[src/rtl/pe_psum_ss.sv]
// pe_psum_ss: shift-and-sum stage between the Aunit and the psum pad.
// Two-stage pipeline: S0 accepts the op and issues the pad read, S1 combines
// the Aunit result with the (optionally shifted) base and writes it back.
// Finished psums (lstpix) are drained through a 2-entry output FIFO.
// Optional feature macro: PSUM_SAT_EN (saturating shift/sum instead of wrap).
//
// ss_ctl layout (msb..lsb): {valid, init, fstpix, lstpix, sht, sht_num[1:0]}
//   sht_num: 0=SHT1, 1=SHT2, 2=SHT4, 3=SHT8
// pp_addr layout (msb..lsb): {raddr, waddr, read, write}
module pe_psum_ss #(
  parameter int PsumDWd    = 16,
  parameter int AuODWd     = 16,
  parameter int PPadSize   = 64,
  parameter int PPadAddrWd = $clog2(PPadSize)
) (
  input  logic                      clk,
  input  logic                      rst,
  input  logic [6:0]                ss_ctl,
  input  logic [PPadAddrWd-1:0]     psum_last,
  input  logic [AuODWd-1:0]         au_data,
  output logic [2*PPadAddrWd+1:0]   pp_addr,
  input  logic [PsumDWd-1:0]        pp_rdata,
  output logic [PsumDWd-1:0]        pp_wdata,
  output logic                      stall,
  output logic                      out_valid,
  input  logic                      out_ready,
  output logic [PsumDWd-1:0]        out_data
);

  localparam logic [PsumDWd-1:0] PMax = {1'b0, {(PsumDWd-1){1'b1}}};
  localparam logic [PsumDWd-1:0] PMin = {1'b1, {(PsumDWd-1){1'b0}}};
`ifdef PSUM_SAT_EN
  // carry bit is needed to detect overflow before clamping
  localparam int SumW = PsumDWd + 1;
`else
  localparam int SumW = PsumDWd;
`endif

  logic                  c_valid, c_init, c_fst, c_lst, c_sht;
  logic [1:0]            c_shtn;
  assign {c_valid, c_init, c_fst, c_lst, c_sht, c_shtn} = ss_ctl;

  logic [PPadAddrWd-1:0] ptr_q, ptr_d, s1_addr_q, s1_addr_d;
  logic                  s1_vld_q, s1_vld_d, s1_fst_q, s1_fst_d, s1_lst_q, s1_lst_d;
  logic                  s1_sht_q, s1_sht_d, fwd_q, fwd_d;
  logic [1:0]            s1_shtn_q, s1_shtn_d, cnt_q, cnt_d, cnt_p;
  logic [AuODWd-1:0]     s1_au_q, s1_au_d;
  logic [PsumDWd-1:0]    fwd_data_q, fwd_data_d, f0_q, f0_d, f1_q, f1_d;

  logic [PsumDWd-1:0]    base, shifted, result;
  logic [3:0]            sh_amt;
  logic signed [SumW-1:0] au_ext, sh_ext, sum;
`ifdef PSUM_SAT_EN
  logic [PsumDWd+7:0]    base_w, shl_w;
`endif
  logic [2:0]            occ;
  logic                  accept, do_op, rd, s1_wr, push, pop;
  logic [PPadAddrWd-1:0] rd_addr, wr_addr;

  // S1 datapath: pick base (zero / forwarded / pad), shift, add, reduce
  always_comb begin
    base = '0;
    if (!s1_fst_q) base = fwd_q ? fwd_data_q : pp_rdata;
    case (s1_shtn_q)
      2'd0:    sh_amt = 4'd1;
      2'd1:    sh_amt = 4'd2;
      2'd2:    sh_amt = 4'd4;
      default: sh_amt = 4'd8;
    endcase
`ifdef PSUM_SAT_EN
    base_w  = {{8{base[PsumDWd-1]}}, base};
    shl_w   = base_w << sh_amt;
    shifted = shl_w[PsumDWd-1:0];
    // any bit shifted past the sign position means the value no longer fits
    if (shl_w[PsumDWd+7:PsumDWd-1] != {9{base[PsumDWd-1]}})
      shifted = base[PsumDWd-1] ? PMin : PMax;
`else
    shifted = base << sh_amt;
`endif
    if (!s1_sht_q) shifted = base;
    au_ext = SumW'($signed(s1_au_q));
    sh_ext = SumW'($signed(shifted));
    sum    = au_ext + sh_ext;
    result = sum[PsumDWd-1:0];
`ifdef PSUM_SAT_EN
    if (sum[PsumDWd] != sum[PsumDWd-1]) result = sum[PsumDWd] ? PMin : PMax;
`endif
  end

  // handshake, pad port and next-state for pointer, S1 and the output FIFO
  always_comb begin
    occ       = {1'b0, cnt_q} + {2'b0, s1_vld_q & s1_lst_q};
    stall     = occ >= 3'd2;
    accept    = c_valid & ~stall & ~rst;
    do_op     = accept & ~c_init;
    rd        = do_op & ~c_fst;
    s1_wr     = s1_vld_q & ~rst;
    push      = s1_wr & s1_lst_q;
    out_valid = cnt_q != 2'd0;
    pop       = out_valid & out_ready;
    rd_addr   = rd ? ptr_q : '0;
    wr_addr   = s1_wr ? s1_addr_q : '0;
    pp_addr   = {rd_addr, wr_addr, rd, s1_wr};
    pp_wdata  = s1_wr ? result : '0;
    out_data  = f0_q;

    ptr_d = ptr_q;
    if (accept) begin
      if (c_init || ptr_q == psum_last) ptr_d = '0;
      else                              ptr_d = ptr_q + PPadAddrWd'(1);
    end

    s1_vld_d  = do_op;
    s1_addr_d = s1_addr_q;
    s1_fst_d  = s1_fst_q;
    s1_lst_d  = s1_lst_q;
    s1_sht_d  = s1_sht_q;
    s1_shtn_d = s1_shtn_q;
    s1_au_d   = s1_au_q;
    if (do_op) begin
      s1_addr_d = ptr_q;
      s1_fst_d  = c_fst;
      s1_lst_d  = c_lst;
      s1_sht_d  = c_sht;
      s1_shtn_d = c_shtn;
      s1_au_d   = au_data;
    end
    // pad read this cycle returns stale data if S1 is writing the same word
    fwd_d      = do_op & s1_wr & (s1_addr_q == ptr_q);
    fwd_data_d = result;

    cnt_p = cnt_q - {1'b0, pop};
    f0_d  = f0_q;
    f1_d  = f1_q;
    if (pop && cnt_q == 2'd2) f0_d = f1_q;
    if (push) begin
      if (cnt_p == 2'd0) f0_d = result;
      else               f1_d = result;
    end
    cnt_d = cnt_p + {1'b0, push};
  end

  // state registers; reset drops the S1 op and flushes the FIFO
  always_ff @(posedge clk) begin
    if (rst) begin
      ptr_q      <= '0;
      s1_vld_q   <= 1'b0;
      s1_addr_q  <= '0;
      s1_fst_q   <= 1'b0;
      s1_lst_q   <= 1'b0;
      s1_sht_q   <= 1'b0;
      s1_shtn_q  <= '0;
      s1_au_q    <= '0;
      fwd_q      <= 1'b0;
      fwd_data_q <= '0;
      f0_q       <= '0;
      f1_q       <= '0;
      cnt_q      <= '0;
    end else begin
      ptr_q      <= ptr_d;
      s1_vld_q   <= s1_vld_d;
      s1_addr_q  <= s1_addr_d;
      s1_fst_q   <= s1_fst_d;
      s1_lst_q   <= s1_lst_d;
      s1_sht_q   <= s1_sht_d;
      s1_shtn_q  <= s1_shtn_d;
      s1_au_q    <= s1_au_d;
      fwd_q      <= fwd_d;
      fwd_data_q <= fwd_data_d;
      f0_q       <= f0_d;
      f1_q       <= f1_d;
      cnt_q      <= cnt_d;
    end
  end

endmodule

[config.mk]
export PLATFORM = ihp-sg13g2
export DESIGN_NAME = pe_psum_ss
export DESIGN_NICKNAME = d
export VERILOG_FILES = /design/src/rtl/pe_psum_ss.sv
export SDC_FILE = /design/constraint.sdc
export NUM_CORES = 1
export LEC_CHECK = 0
export ABC_CLOCK_PERIOD_IN_PS = 4750
export BUFFER_PORTS_ARGS = -buffer_cell sg13g2_buf_2
export CORE_ASPECT_RATIO = 0.8
export CORE_MARGIN = 24
export CORE_UTILIZATION = 40
export DETAILED_ROUTE_END_ITERATION = 7
export SYNTH_ARGS = -nofsm -noshare
export SYNTH_HDL_FRONTEND = slang
export SYNTH_SLANG_ARGS = --single-unit
[constraint.sdc]
create_clock -name clk -period 4.75 [get_ports clk]
set_input_delay 1.1875 -clock clk [delete_from_list [all_inputs] [get_ports clk]]
set_output_delay 1.1875 -clock clk [all_outputs]
set_load 0.01 [all_outputs]
==> results.md, run 1 <==
- Worst Clk Skew: around 0.0044 ns
- Cells on worst reg2reg path: 38
- Metal4 Wirelength: about 870 um
- Syn. warnings: 1
- Mapped Cells: about 740
- Initial core utilization: 0.4146
- Inserted Diodes: 0
- Post-place setup slack: -0.1187 ns
- HP Start: f1_q[14]$_SDFFE_PP0P_
- # placed instances: 930
- DIE AREA: roughly 44000 um2
- Number of violations reported at the end of detailed-routing iteration 0: 353
- Number of distinct library cell variants in the gate-level netlist after synthesis: 36
- Number of clock buffers inserted by TritonCTS: 17
- Number of cells on the worst hold path: 2
- Setup TNS: 0 ns
- Pre-antenna DRT Iters: 4
- Global route overflow: 0
- Width of the die: 228.8 um
- PD cells: roughly 150 nW/um2
- Largest driver fanout on the critical path: 5
- WS Path Type: in2out
- Average wire length per cell after detail routing: 24.38 um
- Vias per inst: 5.625
- CTS tree: built
- Routed WL: ~24000 um
- Run status: finished with violations
- Vias post-DR: approximately 5600
- Number of maximum-capacitance violations: 0
- I/O pin count: 96
- Failing checks: fanout limit
- Worst skew pair latency: around 0.30 ns
- Worst-margin pin slew: ~0.61 ns
- Setup violators final: 0
- Achievable frequency: between 200 and 250 MHz
- Largest net degree at the start of global routing: 17
- Number of standard cells in the final layout excluding fillers: slightly below 1000
- Setup repair after global routing missed its margin: true
- FP Rows: 37
- Number of H-tree branching levels: 4
- Floorplan die height: between 150 and 200 um
- Number of endpoints with negative hold slack in the final report: 0
- Pins over their fanout limit: 1
- Power, Total: 2.012 mW
- Static leakage power: 815.6 nW
- Number of antenna-violating nets in the routed design: 0
- Pins over their slew limit: 0
- Flop and latch count out of synthesis: 85
- Clock transition at the registers of the reported paths: 0.03 ns
- Minimum clock period after layout: between 4 and 5 ns
- HPWL reported at the end of detailed placement: roughly 19000 um
- Layout-stage area growth over the synthesis result: 24.98%
- Endpoint class of the critical path: primary output
- Area of the mapped netlist: 10470 um2
- Reg-to-reg critical path endpoint: fwd_data_q[12]$_SDFF_PP0_
- Number of antenna violations at the first check in global routing: 0
- Worst hold path type: reg2reg
- Worst reg2reg path startpoint: fwd_q$_SDFF_PP0_
- Max transition margin: 0.7581
- Final setup margin: ~0.022 ns
- Number of global-route vias before repair: ~5600
- CP Data Arrival Time: between 3 and 4 ns
- Placer's final routability congestion estimate: about 0.5
- Type of element launching the critical path: primary input
- Fin nets: roughly 1000
- Commonest cells after routing, fill and taps aside: 103 x buf_1, 102 x nor2_1, 102 x buf_2
- Post-cts hold buffer count: 0
- Number of tap cells inserted: 0
- DRC violation count after routing: 0
- Syn avg cell area: between 10 and 15 um2
- Seq/Total Area, Yosys: 0.3979
- CTS root buf: buf_8
- Maximum clock path buffer count: 2
- Total global routing track utilization: 0.07256
- Number of fill cells in the layout: around 1500
- Data required time at the worst endpoint: around 3.6 ns
- Standard cell core area: approximately 25000 um2
- Fraction of final layout cells with drive strength greater than 1: 0.1321
- Metal3 wirelength from detailed routing: about 11000 um
- Final worst path period share: 0.9953
- Count of port buffers added during placement: 95
- Global-route wire length before repair: between 30000 and 40000 um
- Setup slack on the worst flop-to-flop path: 0.46 ns
- Sum of routed wire segments on Metal2: approximately 12000 um
- Peak supply drop: between 10000 and 15000 uV
- Worst-case hold path end point: f1_q[14]$_SDFFE_PP0P_
- Clock sink count: between 80 and 90
- Most common library cell in the layout ignoring fill and taps: buf_1
metal layers:
metal / vias to the layer above / share of wire / global-route usage
Metal5: - / 0.00045 / 0
Metal4: 4 / 0.036 / 0.001406
Metal3: 143 / 0.46 / 0.1234
Metal2: 2458 / 0.51 / 0.1704
Metal1: 2975 / - / -
worst max path at each step:
stage,endpoint,from,depth (start not counted)
after floorplan,pp_wdata[14],pp_rdata[0],18
after global placement,pp_wdata[15],pp_rdata[0],16
after detailed placement,pp_wdata[15],pp_rdata[0],17
after CTS,pp_wdata[15],pp_rdata[1],18
after global routing,pp_wdata[15],pp_rdata[0],19
final,pp_wdata[15],pp_rdata[0],19
stage by stage:
| stage | hold slack (ns) | instance area (um2) | util |
|---|---|---|---|
| after floorplan | 0.2664 | 11080 | - |
| after global placement | 0.2795 | 11960 | 0.4737 |
| after detailed placement | 0.2827 | 11960 | 0.4737 |
| after CTS | 0.2914 | 12800 | 0.5071 |
| after global routing | 0.3172 | 13080 | 0.5182 |
| final | 0.2938 | 13080 | 0.5182 |
synth_stat cells:
library cell | number | area share
buf_1 | 55 | 0.038
a21o_1 | 18 | 0.022
buf_4 | 4 | 0.0055
nand2b_1 | 8 | 0.0069
and2_1 | 29 | 0.025
or2_1 | 7 | 0.0061
mux2_1 | 32 | 0.055
or2_2 | 1 | 0.0010
mux4_1 | 2 | 0.0073
a22oi_1 | 8 | 0.0083
nand3b_1 | 6 | 0.0073
tiehi | 1 | 0.00069
and3_1 | 10 | 0.012
a21oi_2 | 1 | 0.0014
nor3_1 | 26 | 0.023
nor2b_1 | 12 | 0.010
or3_1 | 6 | 0.0073
and4_1 | 1 | 0.0014
buf_16 | 1 | 0.0043
buf_2 | 4 | 0.0035
nor4_1 | 13 | 0.014
a21o_2 | 2 | 0.0028
nand2b_2 | 1 | 0.0014
nand2_1 | 85 | 0.059
dfrbpq_1 | 85 | 0.40
a21oi_1 | 60 | 0.052
nand3_1 | 34 | 0.029
xnor2_1 | 31 | 0.043
nand4_1 | 7 | 0.0073
inv_2 | 1 | 0.00069
a221oi_1 | 8 | 0.011
o21ai_1 | 45 | 0.039
inv_1 | 22 | 0.011
xor2_1 | 9 | 0.012
nor3_2 | 1 | 0.0016
nor2_1 | 102 | 0.071
layout make-up:
class	count	area [um2]	area share
timing repair buffer	206	1718	0.1314
inverter	23	127.0	0.009710
clock buffer	17	749.3	0.05729
tie	85	616.9	0.04716
clock inverter	11	59.88	0.004578
sequential	85	4164	0.3184
multi-input combinational	565	5645	0.4315
critical path, cell delays in order:
cell and delay (ns):
buf_16 0.06, mux2_2 0.15, and3_1 0.11, a221oi_1 0.16
buf_2 0.13, or2_2 0.11, a221oi_1 0.13, a221oi_1 0.17
buf_2 0.13, a21o_2 0.12, nand3b_1 0.13, o21ai_1 0.20
a22oi_1 0.13, nor3_2 0.20, buf_2 0.14, o21ai_1 0.05
nor2b_1 0.08, nand4_1 0.06, buf_2 0.10
registers in the layout (all words and copies together), names as in the netlist:
| signal | flops |
|---|---|
| s1_addr_q | 6 |
| s1_lst_q | 1 |
| cnt_q | 2 |
| s1_fst_q | 1 |
| s1_sht_q | 1 |
| out_data | 16 |
| fwd_data_q | 16 |
| f1_q | 16 |
| s1_shtn_q | 2 |
| fwd_q | 1 |
| au_ext | 16 |
| ptr_q | 6 |
| s1_vld_q | 1 |
cells by family (layout without fill, tap and decap cells):
group,after synthesis,count (layout),synth area share
simple gates,349,349,0.2831
compound gates,142,142,0.1364
buf+inv,87,257,0.06363
flops,85,85,0.3979
xor+xnor,40,40,0.05548
mux,34,34,0.06276
other cells,1,85,0.0006935
power by group:
part,internal [mW],total (mW),switching (mW)
Combinational,0.0971,0.241,0.144
Sequential,1.01,1.02,0.0105
Clock,0.511,0.754,0.243
Total,1.61,2.01,0.397
timing repair:
item / in CTS / in global routing
setup buffers: 4 / 30
endpoints found under the setup margin: 5 / 5
resized for setup: 0 / 10
pin swaps: 3 / 13
(Power assumes the default switching activity.)
==> inputs of run 2 (changes only) <==
--- a/config.mk
+++ b/config.mk
@@ -11,6 +11,7 @@
 export CORE_MARGIN = 24
 export CORE_UTILIZATION = 40
 export DETAILED_ROUTE_END_ITERATION = 7
+export SLEW_MARGIN = 20
 export SYNTH_ARGS = -nofsm -noshare
 export SYNTH_HDL_FRONTEND = slang
 export SYNTH_SLANG_ARGS = --single-unit
==> constraint.sdc (replaced) <==
create_clock -name clk -period 4.75 [get_ports clk]
set_input_delay 0.95 -clock clk [delete_from_list [all_inputs] [get_ports clk]]
set_output_delay 0.95 -clock clk [all_outputs]
set_load 0.01 [all_outputs]
==> run 2 against run 1 <==
The run still ends with fanout limit unresolved. Register-to-register slack improved by 0.98 ns. Sequential power barely moved. Die area did not move. Clock power fell by 0.8%. Worst setup slack improved by 0.19 ns. Critical path type unchanged. Largest power group unchanged. Highest routed layer is now Metal4.
==> results.md, run 2 (synthesis results as in run 1) <==
- Run status: finished with violations
- Failing checks: fanout limit
- Data required time at the worst endpoint: around 3.8 ns
- Clock sink count: 85
- Peak supply drop: 6156 uV
- Post-cts hold buffer count: 0
- Most common library cell in the layout ignoring fill and taps: nor2_1
- Number of violations reported at the end of detailed-routing iteration 0: around 430
- CP Data Arrival Time: about 3.6 ns
- Number of H-tree branching levels: 4
- DRC violation count after routing: 0
- Number of clock buffers inserted by TritonCTS: 17
- Largest net degree at the start of global routing: 17
- Number of global-route vias before repair: ~5400
- Worst hold path type: reg2reg
- Quantity of gates resized following cts: 0
- Layout-stage area growth over the synthesis result: 20.96%
- Switching share of total power: 0.1926
- Cell area after layout: roughly 13000 um2
- Fraction of final layout cells with drive strength greater than 1: 0.1273
- HPWL reported at the end of detailed placement: approximately 19000 um
- Post-CTS Repair Setup Buffers: 0
- Width of the die: 228.8 um
- Number of fill cells in the layout: 1535
- Area taken by multi-input logic gates: 5628 um2
- PD cells: 156.0 nW/um2
- Number of antenna violations at the first check in global routing: 0
- Worst-margin pin slew: between 0.6 and 0.7 ns
- Inserted Diodes: 0
- Standard cell core area: between 20000 and 30000 um2
- Net switching power: 380.4 uW
- Register cell area after layout: approximately 4200 um2
- Worst reg2reg path startpoint: fwd_q$_SDFF_PP0_
- Minimum clock period after layout: 4.543 ns
- Vias per inst: roughly 5.7
- Final worst path period share: 0.9563
- Placement-stage cell area: 11810 um2
- I/O pin count: 96
- Fin nets: between 900 and 1000
- Endpoint class of the critical path: primary output
- CTS tree: built
- Number of antenna-violating nets in the routed design: 0
- Pre-antenna DRT Iters: 4
- Vias post-DR: 5372
- Worst Clk Skew: about 0.0036 ns
- FP Rows: 37
- Max transition margin: 0.7493
- Maximum clock path buffer count: 2
- Static leakage power: about 840 nW
- Power, Total: roughly 2.0 mW
- Average wire length per cell after detail routing: roughly 25 um
- CTS root buf: buf_8
- Number of tap cells inserted: 0
- Global route overflow: 0
- Type of element launching the critical path: primary input
- Global-route wire length before repair: roughly 36000 um
- Pins over their slew limit: 0
- Largest driver fanout on the critical path: 8
- Flop pwr share: 0.515
- Setup violators final: 0
- Pins over their fanout limit: 1
- HP Start: f1_q[14]$_SDFFE_PP0P_
- Count of port buffers added during placement: between 90 and 100
- Achievable frequency: between 200 and 250 MHz
- Initial core utilization: 0.4146
- WS Path Type: in2out
- Clock transition at the registers of the reported paths: approximately 0.03 ns
- Number of maximum-capacitance violations: 0
- Worst skew pair latency: approximately 0.30 ns
- Placer's final routability congestion estimate: between 0.4 and 0.5
- Internal power contribution: 1.594 mW
- Total global routing track utilization: 0.07092
- Floorplan die height: around 190 um
- Routed WL: 23210 um
- Number of endpoints with negative hold slack in the final report: 0
- DIE AREA: between 40000 and 50000 um2
- Commonest cells after routing, fill and taps aside: 102 x nor2_1, 96 x buf_2, 85 x nand2_1, 85 x dfrbpq_1, 85 x tiehi
- Part of the power in combinational logic: 0.106
- Part of the total power dissipated in the clock network: 0.379
- Worst setup path start: pp_rdata[0]
[run 2: metrics by stage]
stage	worst slack (ns)	TNS (ns)	utilization	hold WS [ns]	instances
3_3_place_gp	0.3230	0	0.4679	0.2901	910
2_1_floorplan	0.8304	0	-	0.2664	822
3_5_place_dp	0.2426	0	0.4679	0.2899	910
5_1_grt	-0.007411	-0.007411	0.5015	0.3148	943
6_report	0.2074	0	0.5015	0.2983	943
4_1_cts	0.2264	0	0.5000	0.2990	938
[run 2: power groups by stage]
stage	Sequential [mW]	Clock [mW]	Combinational (mW)
detailed placement	1.03	0	0.205
finish	1.02	0.748	0.209
global placement	1.03	0	0.204
global route	1.02	0.791	0.234
floorplan	1.02	0	0.144
CTS	1.02	0.764	0.207
[run 2: path summary, 6_finish.rpt]
path | endpoint | slack (ns) | cells after the start
worst min-delay path | f1_q[14]$_SDFFE_PP0P_ | 0.30 | 2
worst max register to register | f1_q[13]$_SDFFE_PP0P_ | 1.44 | 16
worst max-delay path | pp_wdata[15] | 0.21 | 18
worst min register to register | f1_q[14]$_SDFFE_PP0P_ | 0.30 | 2
[run 2: worst max-delay path, cell delays in order]
cell      delay, ns
buf_2          0.06
mux2_1         0.20
and3_1         0.13
a221oi_1       0.32
or2_2          0.21
a221oi_1       0.11
a221oi_1       0.27
a21oi_1        0.13
or3_1          0.20
o21ai_1        0.21
a22oi_1        0.14
nor3_2         0.16
buf_2          0.13
buf_1          0.10
o21ai_1        0.06
nor2b_1        0.08
nand4_1        0.05
buf_2          0.09
[run 2: final cells by class]
cell class                 instances  area share
clock buffer                      17     0.05919
multi-input combinational        565      0.4446
tie                               85     0.04873
sequential                        85      0.3289
timing repair buffer             157      0.1038
clock inverter                    11    0.004730
inverter                          23     0.01003
[run 2: metal layers]
layer   part of all wire  up-vias  wire (um)  GRT usage
Metal1                 -     2884          -          -
Metal2              0.51     2399      11940     0.1686
Metal3              0.46       89      10720     0.1196
Metal4             0.024        0        550  0.0007028
Metal5                 0        -          0          0
==> inputs of run 3 (changes only) <==
--- a/config.mk
+++ b/config.mk
@@ -9,8 +9,9 @@
 export BUFFER_PORTS_ARGS = -buffer_cell sg13g2_buf_2
 export CORE_ASPECT_RATIO = 0.8
 export CORE_MARGIN = 24
-export CORE_UTILIZATION = 40
+export CORE_UTILIZATION = 55
 export DETAILED_ROUTE_END_ITERATION = 7
+export PLACE_DENSITY = 0.78
 export SLEW_MARGIN = 20
 export SYNTH_ARGS = -nofsm -noshare
 export SYNTH_HDL_FRONTEND = slang
==> run 3 against run 2 <==
The flow still finishes with violations (fanout limit). Count of clock-buffer cells in the layout did not move. Flip-flop and latch count unchanged. Worst setup slack better by 0.11 ns. Critical path type unchanged. Highest routed layer is now Metal5.
==> results.md, run 3 (synthesis results as in run 1) <==
- Run status: finished with violations
- Failing checks: fanout limit
- Standard cell core area: roughly 18000 um2
- Maximum clock path buffer count: 2
- Number of endpoints with negative hold slack in the final report: 0
- Width of the die: 202.2 um
- Floorplan die height: 171.4 um
- Max transition margin: 0.7540
- Worst hold path type: reg2reg
- Endpoint class of the critical path: primary output
- Power, Total: 1.974 mW
- DIE AREA: 34660 um2
- PD cells: approximately 160 nW/um2
- Number of H-tree branching levels: 4
- Clock transition at the registers of the reported paths: roughly 0.030 ns
- Minimum clock period after layout: ~4.4 ns
- Number of clock buffers inserted by TritonCTS: 17
- Type of element launching the critical path: primary input
- Fin nets: ~980
- Final worst path period share: 0.9332
- Placer's final routability congestion estimate: roughly 0.52
- Largest driver fanout on the critical path: 7
- Pre-antenna DRT Iters: 5
- Worst-margin pin slew: roughly 0.62 ns
- Worst skew pair latency: approximately 0.29 ns
- Number of global-route vias before repair: about 5600
- CTS tree: built
- Setup TNS: 0 ns
- Pins over their slew limit: 0
- Cells on worst reg2reg path: 17
- Clock sink count: 85
- Cell family with most CP delay: compound AO/OA/AOI/OAI gates
- Average wire length per cell after detail routing: around 25 um
- Logic depth of the worst path, buffers included: 16
- Global route overflow: 0
- CTS root buf: buf_8
- Setup violators final: 0
- DRC violation count after routing: 0
- Worst Clk Skew: 0.003913 ns
- Number of antenna violations at the first check in global routing: 0
- Static leakage power: 408.8 nW
- FP Rows: 31
- Minimum hold slack: 0.2974 ns
- Setup slack on the worst flop-to-flop path: about 1.6 ns
- Number of maximum-capacitance violations: 0
- Commonest cells after routing, fill and taps aside: 102 x nor2_1, 96 x buf_2, 85 x nand2_1, 85 x dfrbpq_1, 85 x tiehi
- Setup repair after global routing missed its margin: false
- Peak supply drop: between 3000 and 4000 uV
- Cell area after layout: 12670 um2
- HPWL reported at the end of detailed placement: 18980 um
- Layout-stage area growth over the synthesis result: 21.03%
- Number of cells on the worst hold path: 2
- Vias per inst: approximately 6
- Placement-stage cell area: roughly 12000 um2
- Count of buffering cells on the critical path with inverters included: 2
- Number of violations reported at the end of detailed-routing iteration 0: between 200 and 300
- WS Path Type: in2out
- Global-route wire length before repair: 36720 um
- Number of antenna-violating nets in the routed design: 0
- Critical-path cell with the highest stage delay: nor3_2
- Pins over their fanout limit: 1
- Routed WL: ~24000 um
- Core occupancy in the finished layout: 0.7015
- Number of tap cells inserted: 0
- Most common library cell in the layout ignoring fill and taps: nor2_1
- Initial core utilization: 0.5796
- CP Data Arrival Time: between 3 and 4 ns
- Total global routing track utilization: 0.09093
- Worst stage delay on the critical path: around 0.28 ns
- Largest net degree at the start of global routing: 17
- Data required time at the worst endpoint: around 3.8 ns
- Fraction of final layout cells with drive strength greater than 1: 0.1271
- Worst-path cell chain: buf_2, mux2_1, and3_1, a221oi_1, and4_1, a221oi_1, a221oi_1, a21oi_1, or3_1, o21ai_1, a22oi_1, nor3_2, nand2b_2, xnor2_1, nor2_1, buf_2
- I/O pin count: between 90 and 100
- Crit-path most repeated cell: a221oi_1
- Vias post-DR: 5600
- Count of port buffers added during placement: 95
- Inserted Diodes: 0
- Post-cts hold buffer count: 0
- Achievable frequency: 225.6 MHz
[run 3: where the power goes]
group          switching, mW  internal [mW]
combinational          0.133         0.0765
clock                  0.236          0.511
sequential            0.0109           1.01
[run 3: layer usage]
metal / vias up / share of wire / wire [um] / GRT usage
Metal1: 2878 / - / - / -
Metal5: - / 0.0025 / 59 / 0
Metal3: 230 / 0.41 / 9664 / 0.1342
Metal2: 2486 / 0.53 / 12480 / 0.2407
Metal4: 6 / 0.056 / 1315 / 0.002727
[run 3: metrics by stage]
stage | worst slack [ns] | cells
2_1_floorplan | 0.8304 | 822
3_3_place_gp | 0.3754 | 914
3_5_place_dp | 0.2494 | 914
4_1_cts | 0.2235 | 942
5_1_grt | 0.1377 | 944
6_report | 0.3171 | 944
[run 3: tightest hold or removal path, cell delays in order, from the launching register on]
cell,delay [ns]
dfrbpq_1,0.18
nand3_1,0.04
o21ai_1,0.04
[run 3: final timing paths]
kind	start	end
worst max register to register	fwd_q$_SDFF_PP0_	f1_q[13]$_SDFFE_PP0P_
worst min-delay path	f1_q[14]$_SDFFE_PP0P_	f1_q[14]$_SDFFE_PP0P_
worst min register to register	f1_q[14]$_SDFFE_PP0P_	f1_q[14]$_SDFFE_PP0P_
worst max-delay path	pp_rdata[1]	pp_wdata[14]
[run 3: timing repair]
action | 4_1_cts | 5_1_grt
endpoints found under the setup margin | 0 | 1
resized for setup | 0 | 0
setup buffers | 0 | 2
[run 3: area by class of cell]
cell class                 count  area (um2)
sequential                    85        4164
clock buffer                  17       749.3
clock inverter                11       59.88
multi-input combinational    565        5628
fill                         884        5389
inverter                      23       127.0
timing repair buffer         158        1321
tie                           85       616.9
